### src/rtl/limn2600_mem_arbiter_pkg.sv
// Shared types and constants for the Limn2600 on-chip memory arbiter.
package limn2600_mem_pkg;

  localparam int MEM_ADDR_WIDTH = 32;

  typedef enum logic [1:0] {
    IDLE,
    ACCESS,
    WAIT
  } arb_state_t;

  typedef enum logic [1:0] {
    REGION_RAM,
    REGION_NVRAM,
    REGION_ROM
  } mem_region_t;

  // Upper address halfword at which each memory region starts.
  localparam logic [15:0] RAM_BASE   = 16'h0000;
  localparam logic [15:0] NVRAM_BASE = 16'hF800;
  localparam logic [15:0] ROM_BASE   = 16'hFFFE;

  function automatic logic [15:0] region_base(input mem_region_t region);
    case (region)
      REGION_RAM:   region_base = RAM_BASE;
      REGION_NVRAM: region_base = NVRAM_BASE;
      default:      region_base = ROM_BASE;
    endcase
  endfunction

  function automatic logic is_word_aligned(input logic [MEM_ADDR_WIDTH-1:0] addr);
    is_word_aligned = (addr[1:0] == 2'b00);
  endfunction

endpackage

### src/rtl/limn2600_mem_arbiter_if.sv
// Requester-side and memory-side bus of the arbiter; slave = arbiter view, master = environment view.
interface limn2600_mem_arbiter_if #(
  parameter int DATA_WIDTH = 32,
  parameter int NUM_REQ    = 2
);
  import limn2600_mem_pkg::*;

  logic [NUM_REQ-1:0]                req_valid;
  logic [NUM_REQ-1:0]                req_we;
  logic [NUM_REQ*MEM_ADDR_WIDTH-1:0] req_addr;
  logic [NUM_REQ*DATA_WIDTH-1:0]     req_wdata;
  logic [NUM_REQ-1:0]                req_ready;
  logic [NUM_REQ-1:0]                resp_valid;
  logic                              resp_err;
  logic [DATA_WIDTH-1:0]             resp_rdata;
  logic                              mem_cs;
  logic                              mem_we;
  logic [MEM_ADDR_WIDTH-1:0]         mem_addr;
  logic [DATA_WIDTH-1:0]             mem_wdata;
  logic [DATA_WIDTH-1:0]             mem_rdata;
  logic                              mem_rdy;

  modport slave (
    input  req_valid, req_we, req_addr, req_wdata, mem_rdata, mem_rdy,
    output req_ready, resp_valid, resp_err, resp_rdata,
           mem_cs, mem_we, mem_addr, mem_wdata
  );

  modport master (
    output req_valid, req_we, req_addr, req_wdata, mem_rdata, mem_rdy,
    input  req_ready, resp_valid, resp_err, resp_rdata,
           mem_cs, mem_we, mem_addr, mem_wdata
  );

endinterface

### src/rtl/limn2600_rr_arbiter.sv
// Combinational round-robin pick: first requester above last_grant, wrapping modulo NUM_REQ.
module limn2600_rr_arbiter #(
  parameter int NUM_REQ = 2,
  parameter int IDX_W   = 1
) (
  input  logic [NUM_REQ-1:0] req,
  input  logic [IDX_W-1:0]   last_grant,
  output logic [NUM_REQ-1:0] grant,
  output logic [IDX_W-1:0]   grant_idx
);

  always_comb begin
    logic             found;
    logic [IDX_W-1:0] cand;
    grant     = '0;
    grant_idx = '0;
    found     = 1'b0;
    cand      = '0;
    // k=NUM_REQ wraps back to last_grant itself, so a lone repeat requester still wins.
    for (int k = 1; k <= NUM_REQ; k++) begin
      cand = IDX_W'((int'(last_grant) + k) % NUM_REQ);
      if (!found && req[cand]) begin
        found       = 1'b1;
        grant[cand] = 1'b1;
        grant_idx   = cand;
      end
    end
  end

endmodule

### src/rtl/limn2600_mem_arbiter.sv
// Round-robin arbiter sharing one single-ported Limn2600 memory between NUM_REQ requesters.
module limn2600_mem_arbiter
  import limn2600_mem_pkg::*;
#(
  parameter int DATA_WIDTH     = 32,
  parameter int NUM_REQ        = 2,
  parameter int TIMEOUT_CYCLES = 15
) (
  input  logic                  clk,
  input  logic                  rst,
  limn2600_mem_arbiter_if.slave bus
);

  localparam int IDX_W = (NUM_REQ > 2) ? 2 : 1;

  arb_state_t                state_q, state_d;
  logic [7:0]                cnt_q, cnt_d;
  logic [IDX_W-1:0]          last_q, last_d;
  logic [IDX_W-1:0]          gidx_q, gidx_d;
  logic                      cs_q, cs_d;
  logic                      we_q, we_d;
  logic [MEM_ADDR_WIDTH-1:0] addr_q, addr_d;
  logic [DATA_WIDTH-1:0]     wdata_q, wdata_d;
  logic [NUM_REQ-1:0]        resp_valid_q, resp_valid_d;
  logic                      resp_err_q, resp_err_d;
  logic [DATA_WIDTH-1:0]     resp_rdata_q, resp_rdata_d;

  logic [NUM_REQ-1:0]        req_eff;
  logic [NUM_REQ-1:0]        grant_oh;
  logic [IDX_W-1:0]          grant_idx;
  logic [MEM_ADDR_WIDTH-1:0] win_addr;
  logic [DATA_WIDTH-1:0]     win_wdata;
  logic                      win_we;

  // Requests are only visible to the picker in IDLE, and never while reset is held.
  assign req_eff = (state_q == IDLE && !rst) ? bus.req_valid : '0;

  limn2600_rr_arbiter #(
    .NUM_REQ (NUM_REQ),
    .IDX_W   (IDX_W)
  ) u_rr_arbiter (
    .req        (req_eff),
    .last_grant (last_q),
    .grant      (grant_oh),
    .grant_idx  (grant_idx)
  );

  always_comb begin
    win_addr  = '0;
    win_wdata = '0;
    win_we    = 1'b0;
    for (int i = 0; i < NUM_REQ; i++) begin
      if (grant_idx == IDX_W'(i)) begin
        win_addr  = bus.req_addr[i*MEM_ADDR_WIDTH +: MEM_ADDR_WIDTH];
        win_wdata = bus.req_wdata[i*DATA_WIDTH +: DATA_WIDTH];
        win_we    = bus.req_we[i];
      end
    end
  end

  always_comb begin
    state_d      = state_q;
    cnt_d        = cnt_q;
    last_d       = last_q;
    gidx_d       = gidx_q;
    cs_d         = cs_q;
    we_d         = we_q;
    addr_d       = addr_q;
    wdata_d      = wdata_q;
    resp_valid_d = '0;
    resp_err_d   = 1'b0;
    resp_rdata_d = '0;
    case (state_q)
      IDLE: begin
        if (|req_eff) begin
          last_d  = grant_idx;
          gidx_d  = grant_idx;
          we_d    = win_we;
          addr_d  = win_addr;
          wdata_d = win_wdata;
          // Misaligned accesses are answered locally and never reach the memory.
          if (!is_word_aligned(win_addr)) begin
            resp_valid_d = grant_oh;
            resp_err_d   = 1'b1;
          end else begin
            cs_d    = 1'b1;
            state_d = ACCESS;
          end
        end
      end
      ACCESS: begin
        cs_d    = 1'b0;
        cnt_d   = '0;
        state_d = WAIT;
      end
      WAIT: begin
        if (bus.mem_rdy) begin
          resp_valid_d         = '0;
          resp_valid_d[gidx_q] = 1'b1;
          resp_rdata_d         = we_q ? '0 : bus.mem_rdata;
          state_d              = IDLE;
        end else if (cnt_q == 8'(TIMEOUT_CYCLES - 1)) begin
          resp_valid_d         = '0;
          resp_valid_d[gidx_q] = 1'b1;
          resp_err_d           = 1'b1;
          state_d              = IDLE;
        end else begin
          cnt_d = cnt_q + 8'd1;
        end
      end
      default: state_d = IDLE;
    endcase
  end

  always_ff @(posedge clk or posedge rst) begin
    if (rst) begin
      state_q      <= IDLE;
      cnt_q        <= '0;
      last_q       <= IDX_W'(NUM_REQ - 1);
      gidx_q       <= '0;
      cs_q         <= 1'b0;
      we_q         <= 1'b0;
      addr_q       <= '0;
      wdata_q      <= '0;
      resp_valid_q <= '0;
      resp_err_q   <= 1'b0;
      resp_rdata_q <= '0;
    end else begin
      state_q      <= state_d;
      cnt_q        <= cnt_d;
      last_q       <= last_d;
      gidx_q       <= gidx_d;
      cs_q         <= cs_d;
      we_q         <= we_d;
      addr_q       <= addr_d;
      wdata_q      <= wdata_d;
      resp_valid_q <= resp_valid_d;
      resp_err_q   <= resp_err_d;
      resp_rdata_q <= resp_rdata_d;
    end
  end

  assign bus.req_ready  = grant_oh;
  assign bus.resp_valid = resp_valid_q;
  assign bus.resp_err   = resp_err_q;
  assign bus.resp_rdata = resp_rdata_q;
  assign bus.mem_cs     = cs_q;
  assign bus.mem_we     = we_q;
  assign bus.mem_addr   = addr_q;
  assign bus.mem_wdata  = wdata_q;

endmodule

### src/flat_wrapper.sv
// flat-port wrapper written by rule: the top's interface ports become plain ports
module limn2600_mem_arbiter_flat import limn2600_mem_pkg::*;
#(
  parameter int DATA_WIDTH     = 32,
  parameter int NUM_REQ        = 2,
  parameter int TIMEOUT_CYCLES = 15
)
  (clk, rst, bus_req_valid, bus_req_we, bus_req_addr, bus_req_wdata, bus_mem_rdata, bus_mem_rdy, bus_req_ready, bus_resp_valid, bus_resp_err, bus_resp_rdata, bus_mem_cs, bus_mem_we, bus_mem_addr, bus_mem_wdata);
  limn2600_mem_arbiter_if #(.DATA_WIDTH(DATA_WIDTH), .NUM_REQ(NUM_REQ)) bus_i ();
  input  logic clk;
  input  logic rst;
  input wire logic [$bits(bus_i.req_valid)-1:0] bus_req_valid;
  input wire logic [$bits(bus_i.req_we)-1:0] bus_req_we;
  input wire logic [$bits(bus_i.req_addr)-1:0] bus_req_addr;
  input wire logic [$bits(bus_i.req_wdata)-1:0] bus_req_wdata;
  input wire logic [$bits(bus_i.mem_rdata)-1:0] bus_mem_rdata;
  input wire logic [$bits(bus_i.mem_rdy)-1:0] bus_mem_rdy;
  output wire logic [$bits(bus_i.req_ready)-1:0] bus_req_ready;
  output wire logic [$bits(bus_i.resp_valid)-1:0] bus_resp_valid;
  output wire logic [$bits(bus_i.resp_err)-1:0] bus_resp_err;
  output wire logic [$bits(bus_i.resp_rdata)-1:0] bus_resp_rdata;
  output wire logic [$bits(bus_i.mem_cs)-1:0] bus_mem_cs;
  output wire logic [$bits(bus_i.mem_we)-1:0] bus_mem_we;
  output wire logic [$bits(bus_i.mem_addr)-1:0] bus_mem_addr;
  output wire logic [$bits(bus_i.mem_wdata)-1:0] bus_mem_wdata;
  assign bus_i.req_valid = bus_req_valid;
  assign bus_i.req_we = bus_req_we;
  assign bus_i.req_addr = bus_req_addr;
  assign bus_i.req_wdata = bus_req_wdata;
  assign bus_i.mem_rdata = bus_mem_rdata;
  assign bus_i.mem_rdy = bus_mem_rdy;
  assign bus_req_ready = bus_i.req_ready;
  assign bus_resp_valid = bus_i.resp_valid;
  assign bus_resp_err = bus_i.resp_err;
  assign bus_resp_rdata = bus_i.resp_rdata;
  assign bus_mem_cs = bus_i.mem_cs;
  assign bus_mem_we = bus_i.mem_we;
  assign bus_mem_addr = bus_i.mem_addr;
  assign bus_mem_wdata = bus_i.mem_wdata;
  limn2600_mem_arbiter #(.DATA_WIDTH(DATA_WIDTH), .NUM_REQ(NUM_REQ), .TIMEOUT_CYCLES(TIMEOUT_CYCLES)) u_core (.clk(clk), .rst(rst), .bus(bus_i));
endmodule
### config.mk
export PLATFORM = asap7
export DESIGN_NAME = limn2600_mem_arbiter_flat
export DESIGN_NICKNAME = d
export VERILOG_FILES = /design/src/rtl/limn2600_mem_arbiter_pkg.sv /design/src/rtl/limn2600_mem_arbiter_if.sv /design/src/rtl/limn2600_rr_arbiter.sv /design/src/rtl/limn2600_mem_arbiter.sv /design/src/flat_wrapper.sv
export SDC_FILE = /design/constraint.sdc
export NUM_CORES = 1
export LEC_CHECK = 0
export ABC_AREA = 1
export BUFFER_PORTS_ARGS = -buffer_cell BUFx3_ASAP7_75t_R
export CORE_MARGIN = 1.5
export CORE_UTILIZATION = 46
export CORNER = TC
export CTS_CLUSTER_SIZE = 16
export DETAILED_ROUTE_END_ITERATION = 10
export PLACE_DENSITY = 0.79
export SYNTH_ARGS = -nofsm -noshare
export SYNTH_HDL_FRONTEND = slang
export SYNTH_SLANG_ARGS = --single-unit
### constraint.sdc
# times in ps, capacitances in fF
create_clock -name clk -period 420 [get_ports clk]
set_input_delay 42 -clock clk [delete_from_list [all_inputs] [get_ports clk]]
set_output_delay 42 -clock clk [all_outputs]
set_load 2 [all_outputs]
Yosys cells after proc, flatten, opt, wreduce, memory -nomap -nowiden
Index checks and enable logic that the tools add are counted. W data, S select, Z words.

Add/sub/neg operators: 3. $lt $le $gt $ge: 6. Equal/unequal tests: 8. Multiplexer cells: 43. Bitwise operators: 1. Reductions and logical operators: 16.

Operators with widths (count): $mux W32 (5); $mux W2 (11); $mux W1 (17); $mux W8 (2); $pmux W8 S2 (1); $reduce_and A3 Y1 (3); $add A8 B1 Y8 const B (1); $eq A8 B4 Y1 const B (1); $ne A2 B2 Y1 const B (4); $lt A1 B2 Y1 const B (3); $pmux W2 S3 (1); $logic_and A1 B1 Y1 (5); $logic_not A2 Y1 (2); $pmux W1 S2 (2); $pmux W2 S2 (1); $reduce_bool A2 Y1 (2); $demux W1 S1 (3); $ge A1 B1 Y1 const B (3); $ne A3 B2 Y1 const B (1); $add A1 B1 Y1 const B (2); $eq A2 B1 Y1 const B (1); $eq A2 B2 Y1 const B (1); $logic_not A1 Y1 (2); $or A2 B2 Y2 (1); other kinds (2) (2).

Register bits: 113. Input bits: 167. Logic and storage cells: 88.

Logic depth before layout (Yosys ltp)
Gate-level depths: netlist of run 1.

Word-level depth: 14. Mapped depth: 9.

By module
A second synthesis of run 1 with hierarchy kept.

Cell total of the unflattened synthesis: 645. Area total of the unflattened synthesis: 87.480 um2.

By module, submodules not included: limn2600_mem_arbiter (instances 1, cells each 639, area an instance 87.013 um2); limn2600_rr_arbiter (instances 1, cells each 6, area an instance 0.467 um2).

Least setup slack after synthesis of run 1
OpenSTA, ideal clock, no wires.

Kind: register to output. From: reg u_core.state_q[1]. To: out bus_req_ready[1]. Arrival time: 235.9 ps. Required time: 378.0 ps. Setup slack: 142.1 ps. Cell stages (with the launch flop): 8. Buffers on the path: 3. Cells stage by stage: DFFASRHQNx1 -> NAND2x2 -> NOR2x2 -> NAND2x2 -> NOR2x2 -> BUFx6f -> BUFx4f -> BUFx2.

Word-level cells in the longest chain between the ends: 9.

Ends and longest elaborated chain: from (decl) (line limn2600_mem_arbiter.sv:16) `arb_state_t state_q, state_d;`; from (signal assigned) (line limn2600_mem_arbiter.sv:129) `state_q <= state_d;`; $logic_not A2 Y1 (*) (line limn2600_mem_arbiter.sv:36) `assign req_eff = (state_q == IDLE && !rst) ? bus.req_valid : '0;`; $logic_and A1 B1 Y1 (*) (line limn2600_mem_arbiter.sv:36); $mux W2 (*) (line limn2600_mem_arbiter.sv:36); $mux W1 (not written as such) (2 in series) (line limn2600_rr_arbiter.sv:22) `if (!found && req[cand]) begin`; $mux W1 (line limn2600_rr_arbiter.sv:22); $logic_not A1 Y1 (line limn2600_rr_arbiter.sv:22); $logic_and A1 B1 Y1 (line limn2600_rr_arbiter.sv:22); $mux W2 (*) (line limn2600_rr_arbiter.sv:22); to (decl) (line flat_wrapper.sv:18) `output wire logic [$bits(bus_i.req_ready)-1:0] bus_req_ready;`.

Every way passes the cells marked *; elsewhere a longest branch is shown, timed or not. The select of a mux whose other input is x is not followed.

Final worst setup path of run 1
Ends and elaborated chain as after synthesis.

==> summary.md, run 1 <==
| Metric | Value |
|---|---|
| Outcome | completed |
| Synth cell types | 26 |
| Largest family of logic cells by synthesized area | compound AO/OA/AOI/OAI gates |
| Routability congestion estimate | between 0.5 and 0.6 |
| First-pass GRT wire length | 3880 um |
| Vias | 8486 |
| M2 Wirelength | 838 um |
| Area share of and/or/nand/nor cells after synthesis | 0.166 |
| Final slew viol count | 0 |
| Post-synth design cell area | 86.1 sq um |
| Max rail drop VDD | 3.32 mV |
| Worst-Margin Slew | 225 ps |
| Startpoint Class | flip-flop |
| Finish-stage setup viols | 0 |
| Area Overhead vs Synth | 67.3% |
| CP max-delay cell | DFFASRHQNx1 |
| Post-synthesis compound-gate area fraction | 0.228 |
| Cts repair resizes | 0 |
| Worst hold-check path type | input port to flip-flop |
| RSZ-0062 raised after global routing | false |
| # diodes | 0 |
| Crit path time final | 376 ps |
| Core Rows | 50 |
| CP Cell Sequence | NAND2x2 -> NOR2x2 -> NAND2x2 -> NOR2x2 -> BUFx6f -> BUFx3 |
| Clock net sink count | 113 |
| CTS clk-pin slew, worst paths | 15 ps |
| I/O pin cnt | 270 |
| Leakage power | about 0.11 uW |
| Critical path class | flip-flop to output pin |
| DRT antenna net count | 0 |
| CP peak stage delay | 76 ps |
| Per-cell routed wire length | 2.04 um |
| Total Wirelength | about 2800 um |
| FILL cells | 753 |
| Drt drc | 0 |
| Tcrit/Tclk final | 0.895 |
| Initial DRC Count | 160 |
| Core area | 184 sq um |
| Worst EP arrival | 334 ps |
| Max-slew headroom | 0.298 |
| Fraction of layout cells with a size suffix above 1 | 0.504 |
| I/O Buffers | 269 |
| Hold Violations, Final | 0 |
| Final #Nets | 1439 |
| Initial Util | 0.467 |
| Clock Skews | 5.95 ps |
| Largest net degree at the start of global routing | 67 |
| Hold path start | bus_mem_rdy |
| Adder-Cell Fraction of Synth Area | 0 |
| Crit end category | output pin |
| Setup crit start | u_core.state_q[1] |
| Total Die Area | 278 sq um |
| Setup ws final | 44.1 ps |
| Number of synthesized register bits | 113 |
| DIE WIDTH | 16.7 um |
| DRT Pass-1 Iters | 3 |
| Post-DP HPWL | 1730 um |
| M4 wire length | 327 um |
| WL M3 | approximately 1400 um |
| Clk buf depth | 2 |
| Post-Synthesis Cells | 579 |
| Clock root buffer master | BUFx4 |
| CTS tree | done |
| Total CTS buffers | 17 |
| Die height | 16.7 um |
| Postcts setup bufs | 0 |
| WP data required | 378 ps |
| Worst R2R Start | u_core.state_q[1] |
| Clock Latency Late Sink | 83 ps |
| Fmax | 2660 MHz |
| Vias in the first global route | 7577 |
| Area after DPL | 116 sq um |
| Max Cap Viol | 0 |
| Sequential share of the synthesized area | 0.498 |
| Fin Setup TNS | 0 ps |
| Final instance area | 144 sq um |
| Pre-CTS setup slack | 96.1 ps |
| GRT Total Usage | 0.108 |
| Via density per instance | 6.13 |
| H-tree depth | 4 |
| Post-Syn Area per Cell | 0.149 sq um |
| XOR/XNOR Fraction of Synth Area | 0.00186 |
| Crit-path max FO | 66 |
| GR Overflow Total | 0 |
| Synth warn | 1 |
| Power per Cell Area | approximately 8500 mW/mm^2 |
==> synthesized netlist by cell type (all sizes together) <==
master,instances,area share
AND2,2,0.0020
AND3,3,0.0030
AND4,33,0.039
AO21,11,0.011
AO31,1,0.0027
AOI21,69,0.093
AOI22,63,0.11
BUF,38,0.040
DFFASRHQN,113,0.50
INV,127,0.066
NAND2,78,0.081
NAND3,8,0.015
NOR2,14,0.016
NOR3,3,0.0056
OAI21,10,0.014
OR3,4,0.0041
TIEHI,1,0.00051
XOR2,1,0.0019
==> per-stage QoR <==
step	std cells	total power, uW	utilization	hold WS, ps
3_5_place_dp	1036	758	0.627	57.9
5_1_grt	1385	1260	0.781	3.82
3_3_place_gp	1036	755	0.627	58.0
4_1_cts	1282	1190	0.740	-19.7
2_1_floorplan	691	613	-	45.4
6_report	1385	1230	0.781	6.87
==> final timing paths <==
path / endpoint / slack, ps / cells after the start
worst min-delay path: u_core.bus.resp_rdata[4] / 7 / 2
worst max-delay path: bus_req_ready[1] / 44 / 6
min in group asynchronous: u_core.bus.mem_cs / 16 / 3
max in group asynchronous: u_core.bus.mem_addr[22] / 282 / 4
worst min register to register: u_core.bus.mem_cs / 61 / 1
worst max register to register: u_core.bus.mem_addr[13] / 63 / 8
==> where the power goes <==
part	internal, uW	total, uW	leakage [uW]	switching (uW)
Sequential	334	383	0.0191	48.6
Combinational	234	473	0.0827	239
Clock	234	371	0.00749	137
==> sequential cells by signal, indices dropped and copies added (netlist names), 2 cells and up <==
| name | cells |
|---|---|
| u_core.bus.resp_rdata | 32 |
| u_core.bus.mem_wdata | 32 |
| u_core.cnt_q | 8 |
| u_core.bus.mem_addr | 32 |
| u_core.bus.resp_valid | 2 |
| u_core.state_q | 2 |
==> worst max-delay path: cells and delay by family, from the launching register on <==
kind,cells,cell delay (ps)
flops,1,76
simple gates,4,88
buf+inv,2,82
==> cells by family after synthesis <==
family / Yosys count
buffers and inverters: 165
AO/OA/AOI/OAI: 154
AND/OR/NAND/NOR: 145
flip-flops: 113
XOR/XNOR: 1
other: 1
==> timing repair <==
action,4_1_cts,5_1_grt
hold buffers,214,103
endpoints found under the setup margin,0,0
hold endpoints to repair,96,65
==> cell usage in the layout (no fill, tap or decap), types with 7 or more instances in the layout <==
master       Yosys  layout
AND4x1          33      33
AO21x1          11      11
AOI21x1         69      69
AOI22x1         63      63
BUFx10           0      18
BUFx2           16     318
BUFx3           12     276
BUFx6f           3       7
DFFASRHQNx1    113     113
INVx1          123     122
INVx3            2       7
NAND2x1         75      75
NAND3x1          8       8
NOR2x1          11      11
OAI21x1         10      10
TIEHIx1          1     113
==> per-layer routing <==
| layer | vias up | track usage |
|---|---|---|
| M2 | 4399 | 0.218 |
| M1 | 3157 | - |
| M7 | - | 0 |
| M4 | 216 | 0.0421 |
| M3 | 710 | 0.215 |
| M6 | 2 | 0 |
| M5 | 2 | 0.0572 |
==> area by class of cell <==
cell class / count / area (sq um) / area share
Sequential cell: 113 / 42.8 / 0.297
Timing Repair Buffer: 600 / 48.3 / 0.335
Clock buffer: 25 / 4.72 / 0.0328
Multi-Input combinational cell: 300 / 34.1 / 0.237
Tap cell: 100 / 2.92 / 0.0202
Inverter: 127 / 5.73 / 0.0398
Clock inverter: 7 / 0.539 / 0.00375
Tie cell: 113 / 4.94 / 0.0343
Note: power is estimated with default switching activity, not from simulation.
==> run 2, diff against run 1 <==
Settings changed: PLACE_DENSITY 0.79 to default, PLACE_DENSITY_LB_ADDON from default to 0.25.
==> run 2 against run 1 <==
- the flow now finishes with violations (hold timing)
- critical path depth stayed put
- design area is essentially flat
- wire length fell by 2.4%
- global-route usage increased by 0.068 points
- sequential share of layout area hardly changed
- die area is the same
- clock skew is 0.81 ps lower
- total power shrank 0.46%
- sequential power rose by 1%
- worst hold slack worse by 7.3 ps
- combinational power decreased by 1%
==> summary.md, run 2 (same netlist as run 1, synthesis figures left out) <==
| Metric | Value |
|---|---|
| Clk buf depth | 2 (unchanged) |
| First-pass GRT wire length | 3920 um (+1.1%) |
| Leakage power | 0.110 uW (+0.27%) |
| GRT Total Usage | 0.109 (+0.000677) |
| Fin Setup TNS | 0 ps (unchanged) |
| DRT antenna net count | 0 (unchanged) |
| Max rail drop VDD | 3.20 mV (-3.6%) |
| Fraction of layout cells with a size suffix above 1 | 0.504 (unchanged) |
| Largest net degree at the start of global routing | 67 (unchanged) |
| CTS clk-pin slew, worst paths | 14 ps (about the same) |
| Total Die Area | 278 sq um (unchanged) |
| Critical path class | flip-flop to output pin |
| Finish-stage setup viols | 0 (unchanged) |
| Worst hold slack | -0.460 ps (-7.33 ps) |
| GR Overflow Total | 0 (unchanged) |
| Final Util | 0.782 (about the same) |
| Core Rows | 50 (unchanged) |
| Worst EP arrival | 348 ps (+15 ps) |
| Crit end category | output pin |
| Max Cap Viol | 0 (unchanged) |
| Total CTS buffers | 17 (unchanged) |
| I/O Buffers | 269 (unchanged) |
| Failing checks | hold timing |
| Initial Util | 0.467 (unchanged) |
| CTS tree | done |
| Tcrit/Tclk final | 0.930 (+0.0348) |
| Worst R2R Start | u_core.state_q[1] |
| H-tree depth | 4 (unchanged) |
| Final #Nets | 1439 (unchanged) |
| DRT Pass-1 Iters | 4 (+1) |
| Crit path time final | 390 ps (+14.6 ps) |
| Vias | 8535 (+0.58%) |
| Worst-Margin Slew | 262 ps (+37.6 ps) |
| Max-slew headroom | 0.181 (-0.117) |
| FILL cells | 760 (+0.93%) |
| Power per Cell Area | 8470 mW/mm^2 (-0.54%) |
| Clock Latency Late Sink | 83 ps (about the same) |
| Fmax | 2560 MHz (-3.7%) |
| Vias in the first global route | 7788 (+2.8%) |
| Crit-path max FO | 66 (unchanged) |
| Routability congestion estimate | 0.558 (+1.1%) |
| Worst hold-check path type | input port to async pin |
| Startpoint Class | flip-flop |
| Setup crit start | u_core.state_q[1] |
| Post-DP HPWL | 1710 um (-1.6%) |
| Final slew viol count | 0 (unchanged) |
| Most common cell after layout, fill and taps aside | BUFx2 |
| Core area | 184 sq um (unchanged) |
| Die height | 16.7 um (unchanged) |
| WP data required | 378 ps (about the same) |
| Drt drc | 0 (unchanged) |
| Clock net sink count | 113 (unchanged) |
| Clock root buffer master | BUFx4 |
| DIE WIDTH | 16.7 um (unchanged) |
| Outcome | finished, violations left |
| Initial DRC Count | 170 (+6.3%) |
| Per-cell routed wire length | 1.99 um (-2.4%) |
| R2r setup slk | 64 ps (about the same) |
| # diodes | 0 (unchanged) |
| Total Wirelength | 2760 um (-2.4%) |
| Area Overhead vs Synth | 67.4% (about the same) |
| RSZ-0062 raised after global routing | false |
| I/O pin cnt | 270 (unchanged) |
| Most frequent cells in the layout | BUFx2 (317), BUFx3 (274), INVx1 (122), DFFASRHQNx1 (113), TIEHIx1 (113) |
| Clock Skews | 5.14 ps (-0.814 ps) |
| Via density per instance | 6.16 (+0.58%) |
| Hold Violations, Final | 1 (+1) |
-- run 2: cell count changes in the layout (fill, tap and decap cells not counted) --
cell,change
INVx4,+3
BUFx8,-4
INVx3,-3
INVx5,+3
BUFx3,-2
BUFx2,-1
BUFx10,+2
BUFx6f,+2
-- run 2: path summary, 6_finish.rpt --
kind | endpoint | depth (start not counted)
min in group clk | u_core.bus.mem_addr[16] | 4
worst max register to register | u_core.bus.mem_wdata[0] | 9
worst min register to register | u_core.bus.mem_cs | 1
worst max-delay path | bus_req_ready[1] | 6
max in group asynchronous | u_core.bus.mem_addr[15] | 4
worst min-delay path | u_core.bus.mem_addr[7] | 3
-- run 2: layout make-up --
class	instances	area, sq um	area share
clock buffers	22	4.23	0.0293
inverters	127	5.73	0.0398
clock inverters	10	0.889	0.00617
flip-flops and latches	113	42.8	0.297
repair buffers	600	48.5	0.337
well taps	100	2.92	0.0202
tie cells	113	4.94	0.0343
multi-input cells	300	34.1	0.236
-- run 2: through the flow --
stage | instances | instance area (sq um) | power (uW) | setup slack (ps) | hold WS, ps
6_report | 1385 | 144 | 1220 | 29.5 | -0.460
5_1_grt | 1385 | 144 | 1260 | 14.0 | -0.0924
4_1_cts | 1286 | 137 | 1190 | 22.4 | -20.0
3_5_place_dp | 1037 | 116 | 761 | 95.4 | 58.0
3_3_place_gp | 1037 | 116 | 758 | 98.2 | 58.4
2_1_floorplan | 691 | 91.0 | 613 | 142 | 45.4
-- run 2: critical path, stage by stage, from the launching register on --
cell         delay (ps)
DFFASRHQNx1          76
NAND2x2              29
NOR2x2               18
NAND2x2              23
NOR2x2               19
BUFx6f               42
BUFx3                43
-- run 2: power by group --
part	leakage, uW	internal [uW]	total, uW	switching [uW]
clock	0.00731	217	365	148
sequential	0.0191	334	388	54.3
combinational	0.0831	236	468	231
-- run 2: timing repair --
item / in CTS / in global routing
setup buffers: 0 / 0
resized for setup: 0 / 0
hold buffers: 217 / 99
hold endpoints to repair: 99 / 67
-- run 2: metal layers --
layer  wire, um  global-route usage  vias to the layer above
M6            0                   0                        2
M3         1420               0.215                      656
M5          215              0.0678                        2
M1            -                   -                     3157
M4          278              0.0425                      196
M7            0                   0                        -
M2          842               0.211                     4522
==> run 3, diff against run 2 <==
Settings changed: ABC_AREA 1 to default, MAX_ROUTING_LAYER from default to M5.
==> run 3 against run 2 <==
- the run ends with hold timing, slew limit unresolved
- wire length down 4.5%
- worst hold slack worse by 14 ps
- sequential cell count stayed put
- design area shrank 2.7%
- non-clock buffer count fell by 126
- total power fell by 5.5%
- clock-buffer cell count shrank 1
- cell count down 6.6%
- register-to-register slack better by 24 ps
- combinational power down 8.3%
- clock skew grew 0.52 ps
- clock power fell by 2%
- critical path type unchanged
==> summary.md, run 3 <==
| Metric | Value |
|---|---|
| Area Overhead vs Synth | 51.2% |
| Top cell type's share of synthesized area | 0.462 (-0.0357) |
| Top-count cell post-synth | DFFASRHQNx1 |
| Post-Syn Area per Cell | 0.149 sq um (+0.27%) |
| Core Rows | 52 (+4.0%) |
| H-tree depth | 4 (unchanged) |
| Final Non-Filler Cells | 1294 (-6.6%) |
| Core area | 199 sq um (+7.7%) |
| Synth top cells by count | DFFASRHQNx1 (113), INVx1 (108), AND3x1 (70) |
| Crit end category | output pin |
| Hold Violations, Final | 26 (+25) |
| I/O pin cnt | 270 (unchanged) |
| DIE WIDTH | 17.2 um (+3.1%) |
| Via density per instance | 6.20 (+0.55%) |
| Total Wirelength | 2630 um (-4.5%) |
| Max rail drop VDD | 3.31 mV (+3.2%) |
| Most common cell after layout, fill and taps aside | BUFx3 |
| GR Overflow Total | 0 (unchanged) |
| GRT Total Usage | 0.139 (+0.0299) |
| DRT Pass-1 Iters | 4 (unchanged) |
| Routability congestion estimate | 0.586 (+5.0%) |
| Final #Nets | 1344 (-6.6%) |
| Worst hold slack | -14.8 ps (-14.4 ps) |
| CTS clk-pin slew, worst paths | 16 ps (about the same) |
| Outcome | finished, violations left |
| Clock Latency Late Sink | 82 ps (about the same) |
| Failing checks | hold timing, slew limit |
| Fraction of layout cells with a size suffix above 1 | 0.576 (+0.0721) |
| Post-synth design cell area | 92.7 sq um (+7.7%) |
| Post-DP HPWL | 1770 um (+3.6%) |
| Crit-path max FO | 67 (+1.5%) |
| CTS tree | done |
| Clock root buffer master | BUFx4 |
| Drt drc | 0 (unchanged) |
| Critical path class | flip-flop to output pin |
| Initial DRC Count | 213 (+25%) |
| WP data required | 378 ps (about the same) |
| Synth area leaders | DFFASRHQNx1 (46%), OA31x2 (15%), OA21x2 (7.4%) |
| I/O Buffers | 269 (unchanged) |
| Clock net sink count | 113 (unchanged) |
| Clock Skews | 5.66 ps (+0.520 ps) |
| Fmax | 2720 MHz (+6.3%) |
| Clk buf depth | 2 (unchanged) |
| # diodes | 0 (unchanged) |
| Total CTS buffers | 17 (unchanged) |
| Per-cell routed wire length | 2.03 um (+2.2%) |
| Worst-Margin Slew | 381 ps (+119 ps) |
| Die height | 17.2 um (+3.1%) |
| Synth warn | 1 (unchanged) |
| Worst hold-check path type | input port to async pin |
| Worst EP arrival | 325 ps (-23 ps) |
| FILL cells | 980 (+29%) |
| Most frequent cells in the layout | BUFx3 (275), BUFx2 (195), DFFASRHQNx1 (113), TIEHIx1 (113), INVx1 (108) |
| Crit path time final | 367 ps (-23.2 ps) |
| Dominant cell type by area after synthesis | DFFASRHQNx1 |
| Power per Cell Area | 8220 mW/mm^2 (-2.9%) |
| Number of synthesized register bits | 113 (unchanged) |
| Leakage power | 0.107 uW (-1.9%) |
| Fin Setup TNS | 0 ps (unchanged) |
| Largest net degree at the start of global routing | 114 (+70%) |
| Finish-stage setup viols | 0 (unchanged) |
| Vias | 8018 (-6.1%) |
| First-pass GRT wire length | 4070 um (+3.7%) |
| Top FF cell, synth | DFFASRHQNx1 |
| Max Cap Viol | 0 (unchanged) |
| Final slew viol count | 59 (+59) |
| Cts repair resizes | 0 (unchanged) |
| Vias in the first global route | 7730 (-0.74%) |
| Sequential share of the synthesized area | 0.462 (-0.0357) |
| RSZ-0062 raised after global routing | false |
| Startpoint Class | flip-flop |
| Max-slew headroom | -0.191 (-0.372) |
| DRT antenna net count | 0 (unchanged) |
| Placed cells | 1068 (+3.0%) |
| Post-Synthesis Cells | 622 (+7.4%) |
| Total Die Area | 296 sq um (+6.3%) |
| Synth cell types | 27 (+3.8%) |
| Tcrit/Tclk final | 0.874 (-0.0552) |
| Asr flop ratio synth | 1.00 (unchanged) |
| Initial Util | 0.467 (about the same) |
==> run 3: routing by layer <==
metal,track usage,wire [um]
M7,-,0
M6,-,0
M5,0.0521,197
M4,0.0443,307
M3,0.194,1180
M2,0.238,942
==> run 3: critical path, cell delays in order, from the launching register on <==
cell	delay [ps]
DFFASRHQNx1	85
AND3x1	29
BUFx6f	38
OA211x2	60
BUFx3	22
==> run 3: cells by family (layout without fill, tap and decap cells) <==
logic type,count (synthesis),count (layout),share of synthesized area
AOI/OAI and AO/OA,148,148,0.246
xor gates and xnor gates,2,2,0.00346
buffers and inverters,161,617,0.100
DFF,113,113,0.462
other,1,113,0.000472
and+or+nand+nor,197,197,0.188
==> run 3: stage by stage <==
stage / power (uW) / worst slack (ps) / util / instance area, sq um / hold slack (ps)
after detailed placement: 731 / 115 / 0.610 / 121 / 64.4
final: 1150 / 52.7 / 0.706 / 140 / -14.8
after floorplan: 607 / 14.6 / - / 97.6 / 48.8
after CTS: 1150 / 54.0 / 0.706 / 140 / 4.45
after global routing: 1190 / 43.8 / 0.706 / 140 / 3.38
after global placement: 729 / 120 / 0.610 / 121 / 64.3
==> run 3: path summary, 6_finish.rpt <==
path	from	slack, ps	endpoint	cells after the start
setup / recovery	u_core.state_q[1]	53	bus_req_ready[0]	4
hold / removal	rst	-15	u_core.bus.mem_addr[3]	3
setup reg to reg	u_core.state_q[1]	88	u_core.bus.mem_wdata[9]	6
hold reg to reg	u_core.cnt_q[3]	66	u_core.cnt_q[3]	1
max in group asynchronous	rst	295	u_core.bus.mem_wdata[28]	3
min in group clk	bus_req_addr[1]	7	u_core.bus.resp_valid[0]	4
==> run 3: final cells by class <==
class | count | area [sq um] | area share
flip-flops and latches | 113 | 42.8 | 0.305
tie cells | 113 | 4.94 | 0.0352
clock inverters | 11 | 0.933 | 0.00665
repair buffers | 474 | 38.9 | 0.278
well taps | 104 | 3.03 | 0.0216
multi-input cells | 347 | 40.6 | 0.290
inverters | 111 | 4.91 | 0.0350
clock buffers | 21 | 4.05 | 0.0289
==> run 3: report_power, final <==
part | leakage, uW | switching [uW] | internal (uW)
clock | 0.00709 | 149 | 210
combinational | 0.0813 | 186 | 243
sequential | 0.0192 | 42.6 | 322
total | 0.107 | 377 | 776
==> run 3: timing repair <==
action | in CTS | in global routing
hold buffers | 194 | 0
endpoints found under the hold margin | 97 | 0
setup buffers | 0 | 0
endpoints found under the setup margin | 0 | 0
